--- config.mk ---
export PLATFORM = ihp-sg13g2
export DESIGN_NAME = intdump_ctrl
export DESIGN_NICKNAME = d
export VERILOG_FILES = /design/src/rtl/intdump_pkg.sv /design/src/rtl/intdump_acc.sv /design/src/rtl/intdump_ctrl.sv
export SDC_FILE = /design/constraint.sdc
export NUM_CORES = 1
export LEC_CHECK = 0
export ABC_CLOCK_PERIOD_IN_PS = 2050
export BUFFER_PORTS_ARGS = -buffer_cell sg13g2_buf_1
export CAP_MARGIN = 30
export CORE_ASPECT_RATIO = 1.5
export CORE_UTILIZATION = 35
export CTS_BUF_LIST = sg13g2_buf_2 sg13g2_buf_4 sg13g2_buf_8
export CTS_CLUSTER_SIZE = 7
export DETAILED_ROUTE_END_ITERATION = 10
export PLACE_DENSITY = 0.53
export SYNTH_ARGS = -nofsm -noshare
export SYNTH_HDL_FRONTEND = slang
export SYNTH_SLANG_ARGS = --single-unit
export TNS_END_PERCENT = 50
--- constraint.sdc ---
create_clock -name clk -period 2.05 [get_ports clk]
set_input_delay 0.41 -clock clk [delete_from_list [all_inputs] [get_ports clk]]
set_output_delay 0.41 -clock clk [all_outputs]
set_load 0.02 [all_outputs]
--- src/rtl/intdump_pkg.sv ---
// Shared definitions for the integrate-and-dump controller: FSM encoding,
// accumulator width derivation and saturation limits.
package intdump_pkg;

   typedef enum logic [1:0] {
      IDLE  = 2'd0,
      RUN   = 2'd1,
      FLUSH = 2'd2
   } state_t;

   function automatic int acc_width(input int w, input int gw);
      return w + gw;
   endfunction

   function automatic logic signed [63:0] sat_max(input int aw);
      return (64'sd1 <<< (aw - 1)) - 64'sd1;
   endfunction

   function automatic logic signed [63:0] sat_min(input int aw);
      return -(64'sd1 <<< (aw - 1));
   endfunction

endpackage

--- src/rtl/intdump_acc.sv ---
// Accumulate/clear datapath. With INTDUMP_SAT_EN defined the add saturates
// and flags sat_hit; otherwise it wraps two's-complement.
module intdump_acc
   import intdump_pkg::*;
#(
   parameter int W  = 10,
   parameter int GW = 4,
   localparam int AW = acc_width(W, GW)
) (
   input  logic                 clk,
   input  logic                 rstn,
   input  logic                 add_en,
   input  logic                 clr,
   input  logic signed [W-1:0]  din,
   output logic signed [AW-1:0] sum_next,
   output logic                 sat_hit
);

   logic signed [AW-1:0] acc_q;
   logic signed [AW:0]   wide;

   // One extra bit exposes overflow as a disagreement of the top two bits.
   assign wide = {acc_q[AW-1], acc_q} + (AW+1)'(din);

`ifdef INTDUMP_SAT_EN
   localparam logic signed [AW-1:0] SMAX = AW'(sat_max(AW));
   localparam logic signed [AW-1:0] SMIN = AW'(sat_min(AW));

   always_comb begin
      sat_hit  = 1'b0;
      sum_next = wide[AW-1:0];
      if (wide[AW] != wide[AW-1]) begin
         sat_hit  = 1'b1;
         sum_next = wide[AW] ? SMIN : SMAX;
      end
   end
`else
   assign sum_next = wide[AW-1:0];
   assign sat_hit  = 1'b0;
`endif

   always_ff @(posedge clk or negedge rstn) begin
      if (!rstn)       acc_q <= '0;
      else if (clr)    acc_q <= '0;
      else if (add_en) acc_q <= sum_next;
   end

endmodule

--- src/rtl/intdump_ctrl.sv ---
// Integrate-and-dump controller: frame counting, dump, back-pressure, abort.
// Optional saturation and sticky ovf are enabled by INTDUMP_SAT_EN.
module intdump_ctrl
   import intdump_pkg::*;
#(
   parameter int W  = 10,
   parameter int GW = 4,
   parameter int LW = 8,
   localparam int AW = acc_width(W, GW)
) (
   input  logic                 clk,
   input  logic                 rstn,
   input  logic                 en,
   input  logic [LW-1:0]        len,
   input  logic                 din_vld,
   input  logic signed [W-1:0]  din,
   output logic                 din_rdy,
   output logic                 dout_vld,
   output logic signed [AW-1:0] dout,
   input  logic                 dout_rdy,
   output logic                 busy,
   output logic                 ovf
);

   // Valid/ready: a transfer happens on a rising clk edge when both valid and
   // ready are high; ready may depend on valid-independent state only.
   state_t               state_q, state_d;
   logic [LW-1:0]        cnt_q, cnt_d;
   logic [LW-1:0]        len_q, len_d;
   logic signed [AW-1:0] dout_q;
   logic                 dout_vld_q;
   logic                 add_en, clr, dump;
   logic signed [AW-1:0] sum_next;
   logic                 sat_hit;
   logic [LW-1:0]        len_eff;
   logic                 last, out_blocked, out_xfer;

   assign len_eff     = (len == '0) ? LW'(1) : len;
   assign last        = (cnt_q == len_q - LW'(1));
   assign out_blocked = dout_vld_q & ~dout_rdy;
   assign out_xfer    = dout_vld_q & dout_rdy;

   intdump_acc #(.W(W), .GW(GW)) u_acc (
      .clk      (clk),
      .rstn     (rstn),
      .add_en   (add_en),
      .clr      (clr),
      .din      (din),
      .sum_next (sum_next),
      .sat_hit  (sat_hit)
   );

   always_comb begin
      state_d = state_q;
      cnt_d   = cnt_q;
      len_d   = len_q;
      add_en  = 1'b0;
      clr     = 1'b0;
      dump    = 1'b0;
      din_rdy = 1'b0;
      case (state_q)
         IDLE: begin
            clr = 1'b1;
            if (en) begin
               state_d = RUN;
               len_d   = len_eff;
            end
         end
         RUN: begin
            if (!en) begin
               clr     = 1'b1;
               cnt_d   = '0;
               state_d = out_blocked ? FLUSH : IDLE;
            end else begin
               // Closing a frame needs a free (or draining) output register.
               din_rdy = !(last && out_blocked);
               if (din_vld && din_rdy) begin
                  if (last) begin
                     dump  = 1'b1;
                     clr   = 1'b1;
                     cnt_d = '0;
                     len_d = len_eff;
                  end else begin
                     add_en = 1'b1;
                     cnt_d  = cnt_q + LW'(1);
                  end
               end
            end
         end
         FLUSH: begin
            clr = 1'b1;
            if (out_xfer) state_d = IDLE;
         end
         default: state_d = IDLE;
      endcase
   end

   always_ff @(posedge clk or negedge rstn) begin
      if (!rstn) begin
         state_q    <= IDLE;
         cnt_q      <= '0;
         len_q      <= LW'(1);
         dout_q     <= '0;
         dout_vld_q <= 1'b0;
      end else begin
         state_q <= state_d;
         cnt_q   <= cnt_d;
         len_q   <= len_d;
         if (dump) begin
            dout_q     <= sum_next;
            dout_vld_q <= 1'b1;
         end else if (out_xfer) begin
            dout_vld_q <= 1'b0;
         end
      end
   end

`ifdef INTDUMP_SAT_EN
   logic en_q, ovf_q;

   always_ff @(posedge clk or negedge rstn) begin
      if (!rstn) begin
         en_q  <= 1'b0;
         ovf_q <= 1'b0;
      end else begin
         en_q  <= en;
         ovf_q <= (ovf_q && !(en && !en_q)) || (sat_hit && (add_en || dump));
      end
   end

   assign ovf = ovf_q;
`else
   // sat_hit is constant 0 when saturation is compiled out.
   assign ovf = sat_hit;
`endif

   assign dout_vld = dout_vld_q;
   assign dout     = dout_q;
   assign busy     = (cnt_q != '0);

endmodule

==> impl_metrics.env, run 1 <==
export IMPL_r2r_start="cnt_q[5]$_DFFE_PN0P_"
export IMPL_finalSetupViolations=0
export IMPL_die_h_um=185
export IMPL_placed_area_mm2=0.00564
export IMPL_ys_warn_count=1
export IMPL_grt_overflow_total=0
export IMPL_grt_pass1_vias=2522
export IMPL_clockRootBuffer="buf_8"
export IMPL_dr_wl_metal3_um=3830
export IMPL_critical_path_class="reg -> out"
export IMPL_synth_distinct_cells=33
export IMPL_cts_hold_repair_buffers=0
export IMPL_dp_hpwl_um=7660
export IMPL_clkSlewWorstSetupHoldPaths_ns=0.03
export IMPL_vias=2421
export IMPL_min_period_ns=1.83
export IMPL_synth_comb_area_leader="simple AND/OR/NAND/NOR gates"
export IMPL_nets=419
export IMPL_chipWidth_um=135
export IMPL_crit_path_cell_trace="xnor2_1 > nor2b_1 > a22oi_1 > a221oi_1 > nand3b_1 > and2_1 > buf_1"
export IMPL_cp_top_family="simple AND/OR/NAND/NOR gates"
export IMPL_grt_start_max_net_pins=9
export IMPL_antenna_found_initial=0
export IMPL_cts_resized_gates=0
export IMPL_num_io_pins=41
export IMPL_drive_above_1_share_pct=5.06
export IMPL_dr_first_iter_drc_count=103
export IMPL_p_switching_uw=492
export IMPL_fin_skew_ns=0.00384
export IMPL_startpoint_type="flip-flop"
export IMPL_worstSkewPairLatency_ns=0.17
export IMPL_area_growth_pct=11.0
export IMPL_slowest_stage="a221oi_1"
export IMPL_report_final_slew_viol_count=0
export IMPL_ir_worst_vdd_mv=3.29
export IMPL_fmax_mhz=546
export IMPL_arrival_ns=1.42
export IMPL_fp_dieArea_mm2=0.0251
export IMPL_cpPeakStageDelay_ns=0.25
export IMPL_synth_compound_area_share_pct=14.4
export IMPL_power_total_uw=2380
export IMPL_num_rows=39
export IMPL_slew_headroom_pct=88.4
export IMPL_io_buffer_count=39
export IMPL_wl_metal2_um=5930
export IMPL_pwr_share_seq_pct=62.2
export IMPL_taps=0
export IMPL_gp_congestion=0.473
export IMPL_rsz0062_at_grt="no"
export IMPL_maxCapViolations=0
export IMPL_startpoint="cnt_q[5]$_DFFE_PN0P_"
export IMPL_drv_fanout=0
export IMPL_final_hold_violation_count=0
export IMPL_p_per_area_mw_per_mm2=406
export IMPL_holdWs_ns=0.279
export IMPL_tightest_slew_ns=0.290
export IMPL_synth_xor_area_share_pct=9.35
export IMPL_status="finished, final reports clean"
export IMPL_hold_class="reg -> reg"
export IMPL_comb_power_share_pct=14.2
export IMPL_ys_seq_area_share_pct=43.6
export IMPL_hp_start="dout[1]$_DFFE_PN0P_"
export IMPL_clock_power_share_pct=23.6
export IMPL_yosys_register_bits=47
export IMPL_syn_inst=332
export IMPL_cts_tree="done"
export IMPL_cts_sinks=47
export IMPL_grt_pass1_wl_um=16300
export IMPL_fill_cells=937
export IMPL_crit_required_ns=1.64
export IMPL_setup_tns_ns=0
export IMPL_swShare_pct=20.7
export IMPL_p_int_uw=1880
export IMPL_clk_path_buf_depth=2
export IMPL_syn_nets=355
export IMPL_drt_pass1_iterations=4
export IMPL_grt_use_total_pct=5.79
export IMPL_tritoncts_num_buffers=9
export IMPL_antenna_cells=0
export IMPL_viasPerCell=6.13
export IMPL_htree_levels=3
export IMPL_wl_metal4_um=98
export IMPL_post_route_util_pct=39.8
export IMPL_wl_per_cell_um=25.0
export IMPL_initial_core_util_pct=35.9
export IMPL_cp_num_buf_inv=1
export IMPL_endpoint_kind="primary output"
export IMPL_drc=0
export IMPL_fin_crit_sh_pct=89.4
export IMPL_cts_setup_buffers=0
export IMPL_crit_fanout=4
export IMPL_fin_area_mm2=0.00586
export IMPL_synth_avg_cell_area_um2=15.9
export IMPL_syn_area_mm2=0.00528
export IMPL_synthSimpleGateAreaFrac_pct=21.3
export IMPL_leakage_uw=0.578
export IMPL_synthMuxAreaShare_pct=7.56
export IMPL_fp_coreArea_mm2=0.0147
export IMPL_wl_um=9860
export IMPL_antenna_left=0
## power by group through the flow
stage / clock, uW / combinational [uW] / sequential, uW
CTS: 577 / 337 / 1480
global placement: 0 / 327 / 1490
detailed placement: 0 / 334 / 1490
finish: 560 / 338 / 1480
global route: 620 / 375 / 1500
floorplan: 0 / 272 / 1450
## layout make-up
cell class	count	area (um2)	area share, %
sequential	47	2300	39.3
multi-input combinational	259	2780	47.4
clock buffer	9	212	3.62
timing repair buffer	65	481	8.21
inverter	13	70.8	1.21
tie	1	7.26	0.124
clock inverter	1	5.44	0.0929
## sequential cells by signal, summed over array words and instances (netlist names)
| register | flops |
|---|---|
| len_q | 8 |
| state_q | 2 |
| u_acc.acc_q | 14 |
| dout | 14 |
| cnt_q | 8 |
| dout_vld | 1 |
## routing by layer
layer | track usage [%] | share of wire [%] | up-vias
Metal1 | - | - | 1312
Metal2 | 15.9 | 60 | 1092
Metal3 | 8.09 | 39 | 17
Metal4 | 0 | 0.99 | 0
Metal5 | 0 | 0 | -
## cell usage after synthesis, drive strengths merged
cell / n / area [um2]
nor2: 22 / 160
nor2b: 13 / 122
mux2: 22 / 399
or3: 2 / 25.4
nor3: 17 / 161
dfrbpq: 47 / 2300
and3: 1 / 12.7
o21ai: 39 / 354
xnor2: 25 / 363
a21oi: 18 / 174
a22oi: 3 / 32.5
and2: 5 / 45.4
nor4: 10 / 120
or2: 6 / 54.4
nand2b: 12 / 114
inv: 13 / 70.8
nand2: 33 / 240
a221oi: 6 / 87.1
nand3b: 1 / 12.7
tielo: 1 / 7.26
nand4: 2 / 21.8
xor2: 9 / 131
nand3: 4 / 36.3
buf: 12 / 120
a21o: 9 / 114
## stage by stage
step / instances / setup slack, ns
6_report: 395 / 0.218
5_1_grt: 395 / 0.0661
4_1_cts: 395 / 0.199
3_5_place_dp: 385 / 0.0516
3_3_place_gp: 385 / 0.0903
2_1_floorplan: 332 / 0.317
## cell usage in the layout, fill, tap and decap left out, types with 11 or more instances in the layout
cell      instances
dfrbpq_1         47
a21oi_1          16
nor3_1           16
nand2b_1         11
o21ai_1          39
nor2_1           22
nand2_1          33
xnor2_1          25
nor2b_1          12
inv_1            14
buf_1            60
mux2_1           22
## cells by family after synthesis
logic type / count (synthesis)
AND/OR/NAND/NOR: 128
buffers and inverters: 25
multiplexers: 22
flip-flops: 47
other: 1
AO/OA/AOI/OAI: 75
XOR/XNOR: 34
## tightest hold or removal path, stage by stage (launching register included)
cell      delay [ns]
dfrbpq_1        0.17
nand2_1         0.03
o21ai_1         0.04
## path summary, 6_finish.rpt
check | to | cells after the start | slack [ns]
setup / recovery | din_rdy | 7 | 0.22
hold / removal | dout[1]$_DFFE_PN0P_ | 2 | 0.28
setup reg to reg | len_q[3]$_DFFE_PN0P_ | 8 | 0.29
hold reg to reg | dout[1]$_DFFE_PN0P_ | 2 | 0.28
max in group asynchronous | len_q[1]$_DFFE_PN0P_ | 3 | 1.01
min in group asynchronous | state_q[1]$_DFFE_PN0P_ | 1 | 0.57
Note: power is estimated with default switching activity, not from simulation.
==> inputs of run 2 (changes only) <==
- ABC_CLOCK_PERIOD_IN_PS: 2050 -> 2280
- BUFFER_PORTS_ARGS: -buffer_cell sg13g2_buf_1 -> not set
- DONT_BUFFER_PORTS: not set -> 1
- PLACE_DENSITY: 0.53 -> 0.5
- clock period: 2.05 -> 2.28 ns (I/O delays scaled with it)
==> run 2 against run 1 <==
  * Worst hold slack gained 0.011 ns
  * Sequential share of layout area increased by 2.5 points
  * Setup slack better by 0.095 ns
  * Clock skew about the same
  * Largest power group unchanged
  * Clock power shrank 8.9%
  * Global-route usage is 0.24 points lower
  * Wire length fell by 3.4%
  * Die area unchanged
  * Critical path depth grew 3
==> impl_metrics.env, run 2 (synthesized netlist as in run 1, its figures left out) <==
export IMPL_htree_levels=3
export IMPL_cts_tree="done"
export IMPL_report_final_slew_viol_count=0
export IMPL_num_rows=39
export IMPL_antenna_cells=0
export IMPL_mostFrequentLayoutCell="dfrbpq_1"
export IMPL_area_growth_pct=4.23
export IMPL_worstSkewPairLatency_ns=0.18
export IMPL_fin_skew_ns=0.00358
export IMPL_seqCellArea_mm2=0.00230
export IMPL_num_io_pins=41
export IMPL_antenna_left=0
export IMPL_tightest_slew_ns=0.487
export IMPL_leakage_uw=0.594
export IMPL_r2r_end="u_acc.acc_q[0]$_DFFE_PN0P_"
export IMPL_power_total_uw=2100
export IMPL_clkSlewWorstSetupHoldPaths_ns=0.03
export IMPL_wl_metal2_um=5610
export IMPL_drt_pass1_iterations=4
export IMPL_wl_um=9530
export IMPL_dp_hpwl_um=7090
export IMPL_ir_worst_vdd_mv=3.34
export IMPL_clockRootBuffer="buf_8"
export IMPL_grt_overflow_total=0
export IMPL_hold_end="state_q[0]$_DFFE_PN0P_"
export IMPL_min_period_ns=1.97
export IMPL_crit_fanout=8
export IMPL_fp_dieArea_mm2=0.0251
export IMPL_grt_pass1_wl_um=15200
export IMPL_antenna_found_initial=0
export IMPL_die_h_um=185
export IMPL_multi_input_area_mm2=0.00278
export IMPL_grt_pass1_vias=2376
export IMPL_r2r_slack_ns=0.31
export IMPL_wl_metal4_um=84
export IMPL_tritoncts_num_buffers=9
export IMPL_status="finished, final reports clean"
export IMPL_slew_headroom_pct=80.6
export IMPL_dr_first_iter_drc_count=96
export IMPL_grt_use_total_pct=5.55
export IMPL_cts_resized_gates=0
export IMPL_drive_above_1_share_pct=4.64
export IMPL_crit_required_ns=2.34
export IMPL_cts_hold_repair_buffers=0
export IMPL_drc=0
export IMPL_cts_sinks=47
export IMPL_chipWidth_um=135
export IMPL_grt_start_max_net_pins=48
export IMPL_endpoint_kind="flip-flop"
export IMPL_vias=2281
export IMPL_fmax_mhz=508
export IMPL_fp_coreArea_mm2=0.0147
export IMPL_cts_setup_buffers=0
export IMPL_gp_congestion=0.472
export IMPL_r2r_start="cnt_q[5]$_DFFE_PN0P_"
export IMPL_setup_tns_ns=0
export IMPL_hp_start="state_q[1]$_DFFE_PN0P_"
export IMPL_critical_path_class="reg -> reg"
export IMPL_p_per_area_mw_per_mm2=382
export IMPL_dr_wl_metal3_um=3840
export IMPL_startpoint="cnt_q[5]$_DFFE_PN0P_"
export IMPL_rr_worst_depth=10
export IMPL_viasPerCell=6.61
export IMPL_fin_crit_sh_pct=86.3
export IMPL_nets=369
export IMPL_initial_core_util_pct=35.9
export IMPL_arrival_ns=2.03
export IMPL_hold_depth=1
export IMPL_fill_cells=961
export IMPL_finalSetupViolations=0
export IMPL_startpoint_type="flip-flop"
export IMPL_drv_fanout=0
export IMPL_io_buffer_count=0
export IMPL_maxCapViolations=0
export IMPL_hold_class="reg -> reg"
export IMPL_taps=0
export IMPL_mostFrequentLayoutCells="47 x dfrbpq_1, 39 x o21ai_1, 33 x nand2_1, 25 x xnor2_1"
export IMPL_wl_per_cell_um=27.6
export IMPL_rsz0062_at_grt="no"
export IMPL_clk_path_buf_depth=2
export IMPL_final_hold_violation_count=0
[run 2: worst max-delay path by stage]
stage                                   to  slack, ns
4_1_cts         u_acc.acc_q[0]$_DFFE_PN0P_       0.25
3_3_place_gp    u_acc.acc_q[7]$_DFFE_PN0P_       0.29
6_report        u_acc.acc_q[0]$_DFFE_PN0P_       0.31
2_1_floorplan  u_acc.acc_q[12]$_DFFE_PN0P_       0.50
5_1_grt         u_acc.acc_q[2]$_DFFE_PN0P_       0.07
3_5_place_dp   u_acc.acc_q[12]$_DFFE_PN0P_       0.26
[run 2: area by class of cell]
class,count,area share (%)
Timing Repair Buffer,15,2.27
Tie cell,1,0.132
Clock buffer,9,3.86
Multi-Input combinational cell,259,50.5
Inverter,13,1.29
Sequential cell,47,41.8
Clock inverter,1,0.0989
[run 2: routing by layer]
layer   global-route usage, %  share of wire [%]
Metal2                   14.9                 59
Metal3                   8.05                 40
Metal4                      0               0.88
Metal5                      0                  0
[run 2: critical path: stages, from the launching register on]
cell	delay [ns]
dfrbpq_1	0.24
xnor2_1	0.14
nor2b_1	0.14
a22oi_1	0.07
a221oi_1	0.27
nand3b_1	0.18
a21oi_2	0.19
o21ai_1	0.29
buf_8	0.17
o21ai_1	0.05
a21o_1	0.12
[run 2: stage by stage]
stage                     util [%]  area (um2)  hold WS (ns)  instances  worst slack [ns]
final                         37.4        5500         0.290        345             0.313
after detailed placement      35.9        5290         0.284        335             0.258
after CTS                     37.4        5500         0.293        345             0.252
after global placement        35.9        5290         0.281        335             0.292
after global routing          37.4        5500         0.321        345            0.0660
after floorplan                  -        5280         0.261        332             0.501
[run 2: where the power goes]
group / switching, uW / internal [uW] / total (uW)
Clock: 218 / 291 / 510
Combinational: 118 / 153 / 271
Sequential: 80.9 / 1240 / 1320
Total: 417 / 1690 / 2100
==> inputs of run 3 (changes only) <==
- GPL_ROUTABILITY_DRIVEN: not set -> 0
- GPL_TIMING_DRIVEN: not set -> 0
==> run 3 against run 2 <==
  * Clock power hardly changed
  * Utilization rose by 0.70 points
  * Global-route usage is 0.70 points higher
  * Sequential cell count unchanged
  * Worst hold slack lost 0.00057 ns
  * Cell area grew 1.9%
  * Via count increased by 3.8%
  * Non-clock buffer count is 11 higher
  * Final cell count rose by 3.2%
  * Count of clock-buffer cells in the layout did not move
  * Sequential power about the same
  * Largest power group unchanged
==> impl_metrics.env, run 3 (synthesized netlist as in run 1, its figures left out) <==
export IMPL_crit_path_cell_trace="buf_8 > buf_1 > nor2b_1 > mux2_1 > a21oi_1 > a221oi_1 > buf_2 > a21o_1 > buf_1 > buf_2 > buf_2 > buf_2 > buf_2 > nor3_1 > a21o_1"
export IMPL_tritoncts_num_buffers=9
export IMPL_taps=0
export IMPL_drt_pass1_iterations=4
export IMPL_antenna_left=0
export IMPL_fmax_mhz=478
export IMPL_drc=0
export IMPL_fin_skew_ns=0.00388
export IMPL_slowest_stage="dfrbpq_1"
export IMPL_dp_hpwl_um=7980
export IMPL_ir_worst_vdd_mv=2.41
export IMPL_clock_power_share_pct=24.0
export IMPL_clk_path_buf_depth=2
export IMPL_wl_metal2_um=6370
export IMPL_leakage_uw=0.586
export IMPL_rr_worst_depth=15
export IMPL_io_buffer_count=0
export IMPL_endpoint_kind="flip-flop"
export IMPL_p_switching_uw=424
export IMPL_antenna_cells=0
export IMPL_cpPeakStageDelay_ns=0.19
export IMPL_fin_area_mm2=0.00561
export IMPL_viasPerCell=6.65
export IMPL_htree_levels=3
export IMPL_antenna_found_initial=0
export IMPL_num_rows=39
export IMPL_r2r_start="cnt_q[2]$_DFFE_PN0P_"
export IMPL_clockRootBuffer="buf_8"
export IMPL_nets=380
export IMPL_placed_area_mm2=0.00535
export IMPL_hold_depth=1
export IMPL_fp_dieArea_mm2=0.0251
export IMPL_final_hold_violation_count=0
export IMPL_area_growth_pct=6.19
export IMPL_cts_tree="done"
export IMPL_critical_path_class="reg -> reg"
export IMPL_chipWidth_um=135
export IMPL_comb_power_share_pct=13.6
export IMPL_holdWs_ns=0.289
export IMPL_report_final_slew_viol_count=0
export IMPL_dr_wl_metal3_um=4030
export IMPL_hold_end="state_q[0]$_DFFE_PN0P_"
export IMPL_num_io_pins=41
export IMPL_clkSlewWorstSetupHoldPaths_ns=0.03
export IMPL_grt_pass1_vias=2403
export IMPL_pre_cts_slack_ns=-0.00142
export IMPL_rsz0062_at_grt="no"
export IMPL_pwr_share_seq_pct=62.5
export IMPL_fp_coreArea_mm2=0.0147
export IMPL_grt_use_total_pct=6.26
export IMPL_fill_cells=968
export IMPL_cts_sinks=47
export IMPL_min_period_ns=2.09
export IMPL_vias=2367
export IMPL_arrival_ns=2.16
export IMPL_final_setup_worst_slack_ns=0.186
export IMPL_tightest_slew_ns=0.270
export IMPL_swShare_pct=20.0
export IMPL_initial_core_util_pct=35.9
export IMPL_r2r_slack_ns=0.19
export IMPL_hp_start="state_q[1]$_DFFE_PN0P_"
export IMPL_finalSetupViolations=0
export IMPL_dr_first_iter_drc_count=129
export IMPL_grt_start_max_net_pins=48
export IMPL_wl_per_cell_um=30.0
export IMPL_wl_um=10700
export IMPL_crit_fanout=8
export IMPL_drv_fanout=0
export IMPL_mostFrequentLayoutCell="dfrbpq_1"
export IMPL_slew_headroom_pct=89.2
export IMPL_startpoint_type="flip-flop"
export IMPL_mostFrequentLayoutCells="47 x dfrbpq_1, 39 x o21ai_1, 33 x nand2_1, 25 x xnor2_1"
export IMPL_drive_above_1_share_pct=7.30
export IMPL_crit_required_ns=2.34
export IMPL_p_per_area_mw_per_mm2=378
export IMPL_r2r_end="u_acc.acc_q[1]$_DFFE_PN0P_"
export IMPL_hold_class="reg -> reg"
export IMPL_setup_tns_ns=0
export IMPL_fin_crit_sh_pct=91.8
export IMPL_wl_metal4_um=270
export IMPL_grt_overflow_total=0
export IMPL_grt_pass1_wl_um=16800
export IMPL_worstSkewPairLatency_ns=0.18
export IMPL_maxCapViolations=0
export IMPL_die_h_um=185
export IMPL_status="finished, final reports clean"
export IMPL_crit_path_frequent_cell="buf_2"
export IMPL_p_int_uw=1690
[run 3: changes by cell type in the layout (fill, tap and decap cells not counted)]
cell	before	now
buf_2	0	9
buf_1	14	15
buf_4	0	1
[run 3: worst max path at each step]
stage                              start                          end  slack, ns  cells past startpoint
floorplan                         din[1]  u_acc.acc_q[12]$_DFFE_PN0P_       0.50                     10
global placement                  din[0]         dout[12]$_DFFE_PN0P_       0.27                     10
detailed placement  cnt_q[2]$_DFFE_PN0P_   u_acc.acc_q[1]$_DFFE_PN0P_     -0.001                     14
CTS                 cnt_q[2]$_DFFE_PN0P_  u_acc.acc_q[11]$_DFFE_PN0P_       0.02                     13
global route        cnt_q[2]$_DFFE_PN0P_          dout[8]$_DFFE_PN0P_      0.005                     14
finish              cnt_q[2]$_DFFE_PN0P_   u_acc.acc_q[1]$_DFFE_PN0P_       0.19                     15
[run 3: cell type report]
class	count	area, um2	share of cell area, %
Buffer	12	120	2.14
Clock buffer	9	212	3.79
Clock inverter	1	5.44	0.0971
Inverter	13	70.8	1.26
Multi-Input combinational cell	259	2780	49.6
Sequential cell	47	2300	41.1
Tie cell	1	7.26	0.129
Timing Repair Buffer	14	109	1.94
[run 3: layer usage]
metal | vias up | GRT usage [%] | share of wire, %
Metal1 | 1236 | - | -
Metal2 | 1094 | 17.5 | 60
Metal3 | 37 | 8.52 | 38
Metal4 | 0 | 0 | 2.5
Metal5 | - | 0 | 0
[run 3: power by group through the flow]
| stage | logic [uW] | clock network, uW | registers (uW) |
|---|---|---|---|
| finish | 287 | 507 | 1320 |
| detailed placement | 281 | 0 | 1330 |
| global route | 318 | 558 | 1340 |
| floorplan | 244 | 0 | 1310 |
| global placement | 273 | 0 | 1330 |
| CTS | 284 | 526 | 1320 |
[run 3: worst max-delay path: cells and delay by family (launching register included)]
family	cells	cell delay, ns
AO/OA/AOI/OAI	4	0.37
buffers and inverters	8	1.06
flip-flops	1	0.19
multiplexers	1	0.12
AND/OR/NAND/NOR	2	0.24
[run 3: what timing repair did]
item / CTS / global route
hold buffers: 0 / 0
cloned: 0 / 0
setup buffers: 0 / 4
endpoints found under the setup margin: 1 / 17
resized for setup: 1 / 2
pin swaps: 0 / 2
endpoints found under the hold margin: 0 / 0
[run 3: stage by stage]
stage / power, uW / cells / util [%]
3_3_place_gp: 1610 / 332 / 35.9
3_5_place_dp: 1610 / 342 / 36.4
5_1_grt: 2210 / 356 / 38.1
2_1_floorplan: 1550 / 332 / -
4_1_cts: 2130 / 352 / 37.9
6_report: 2120 / 356 / 38.1
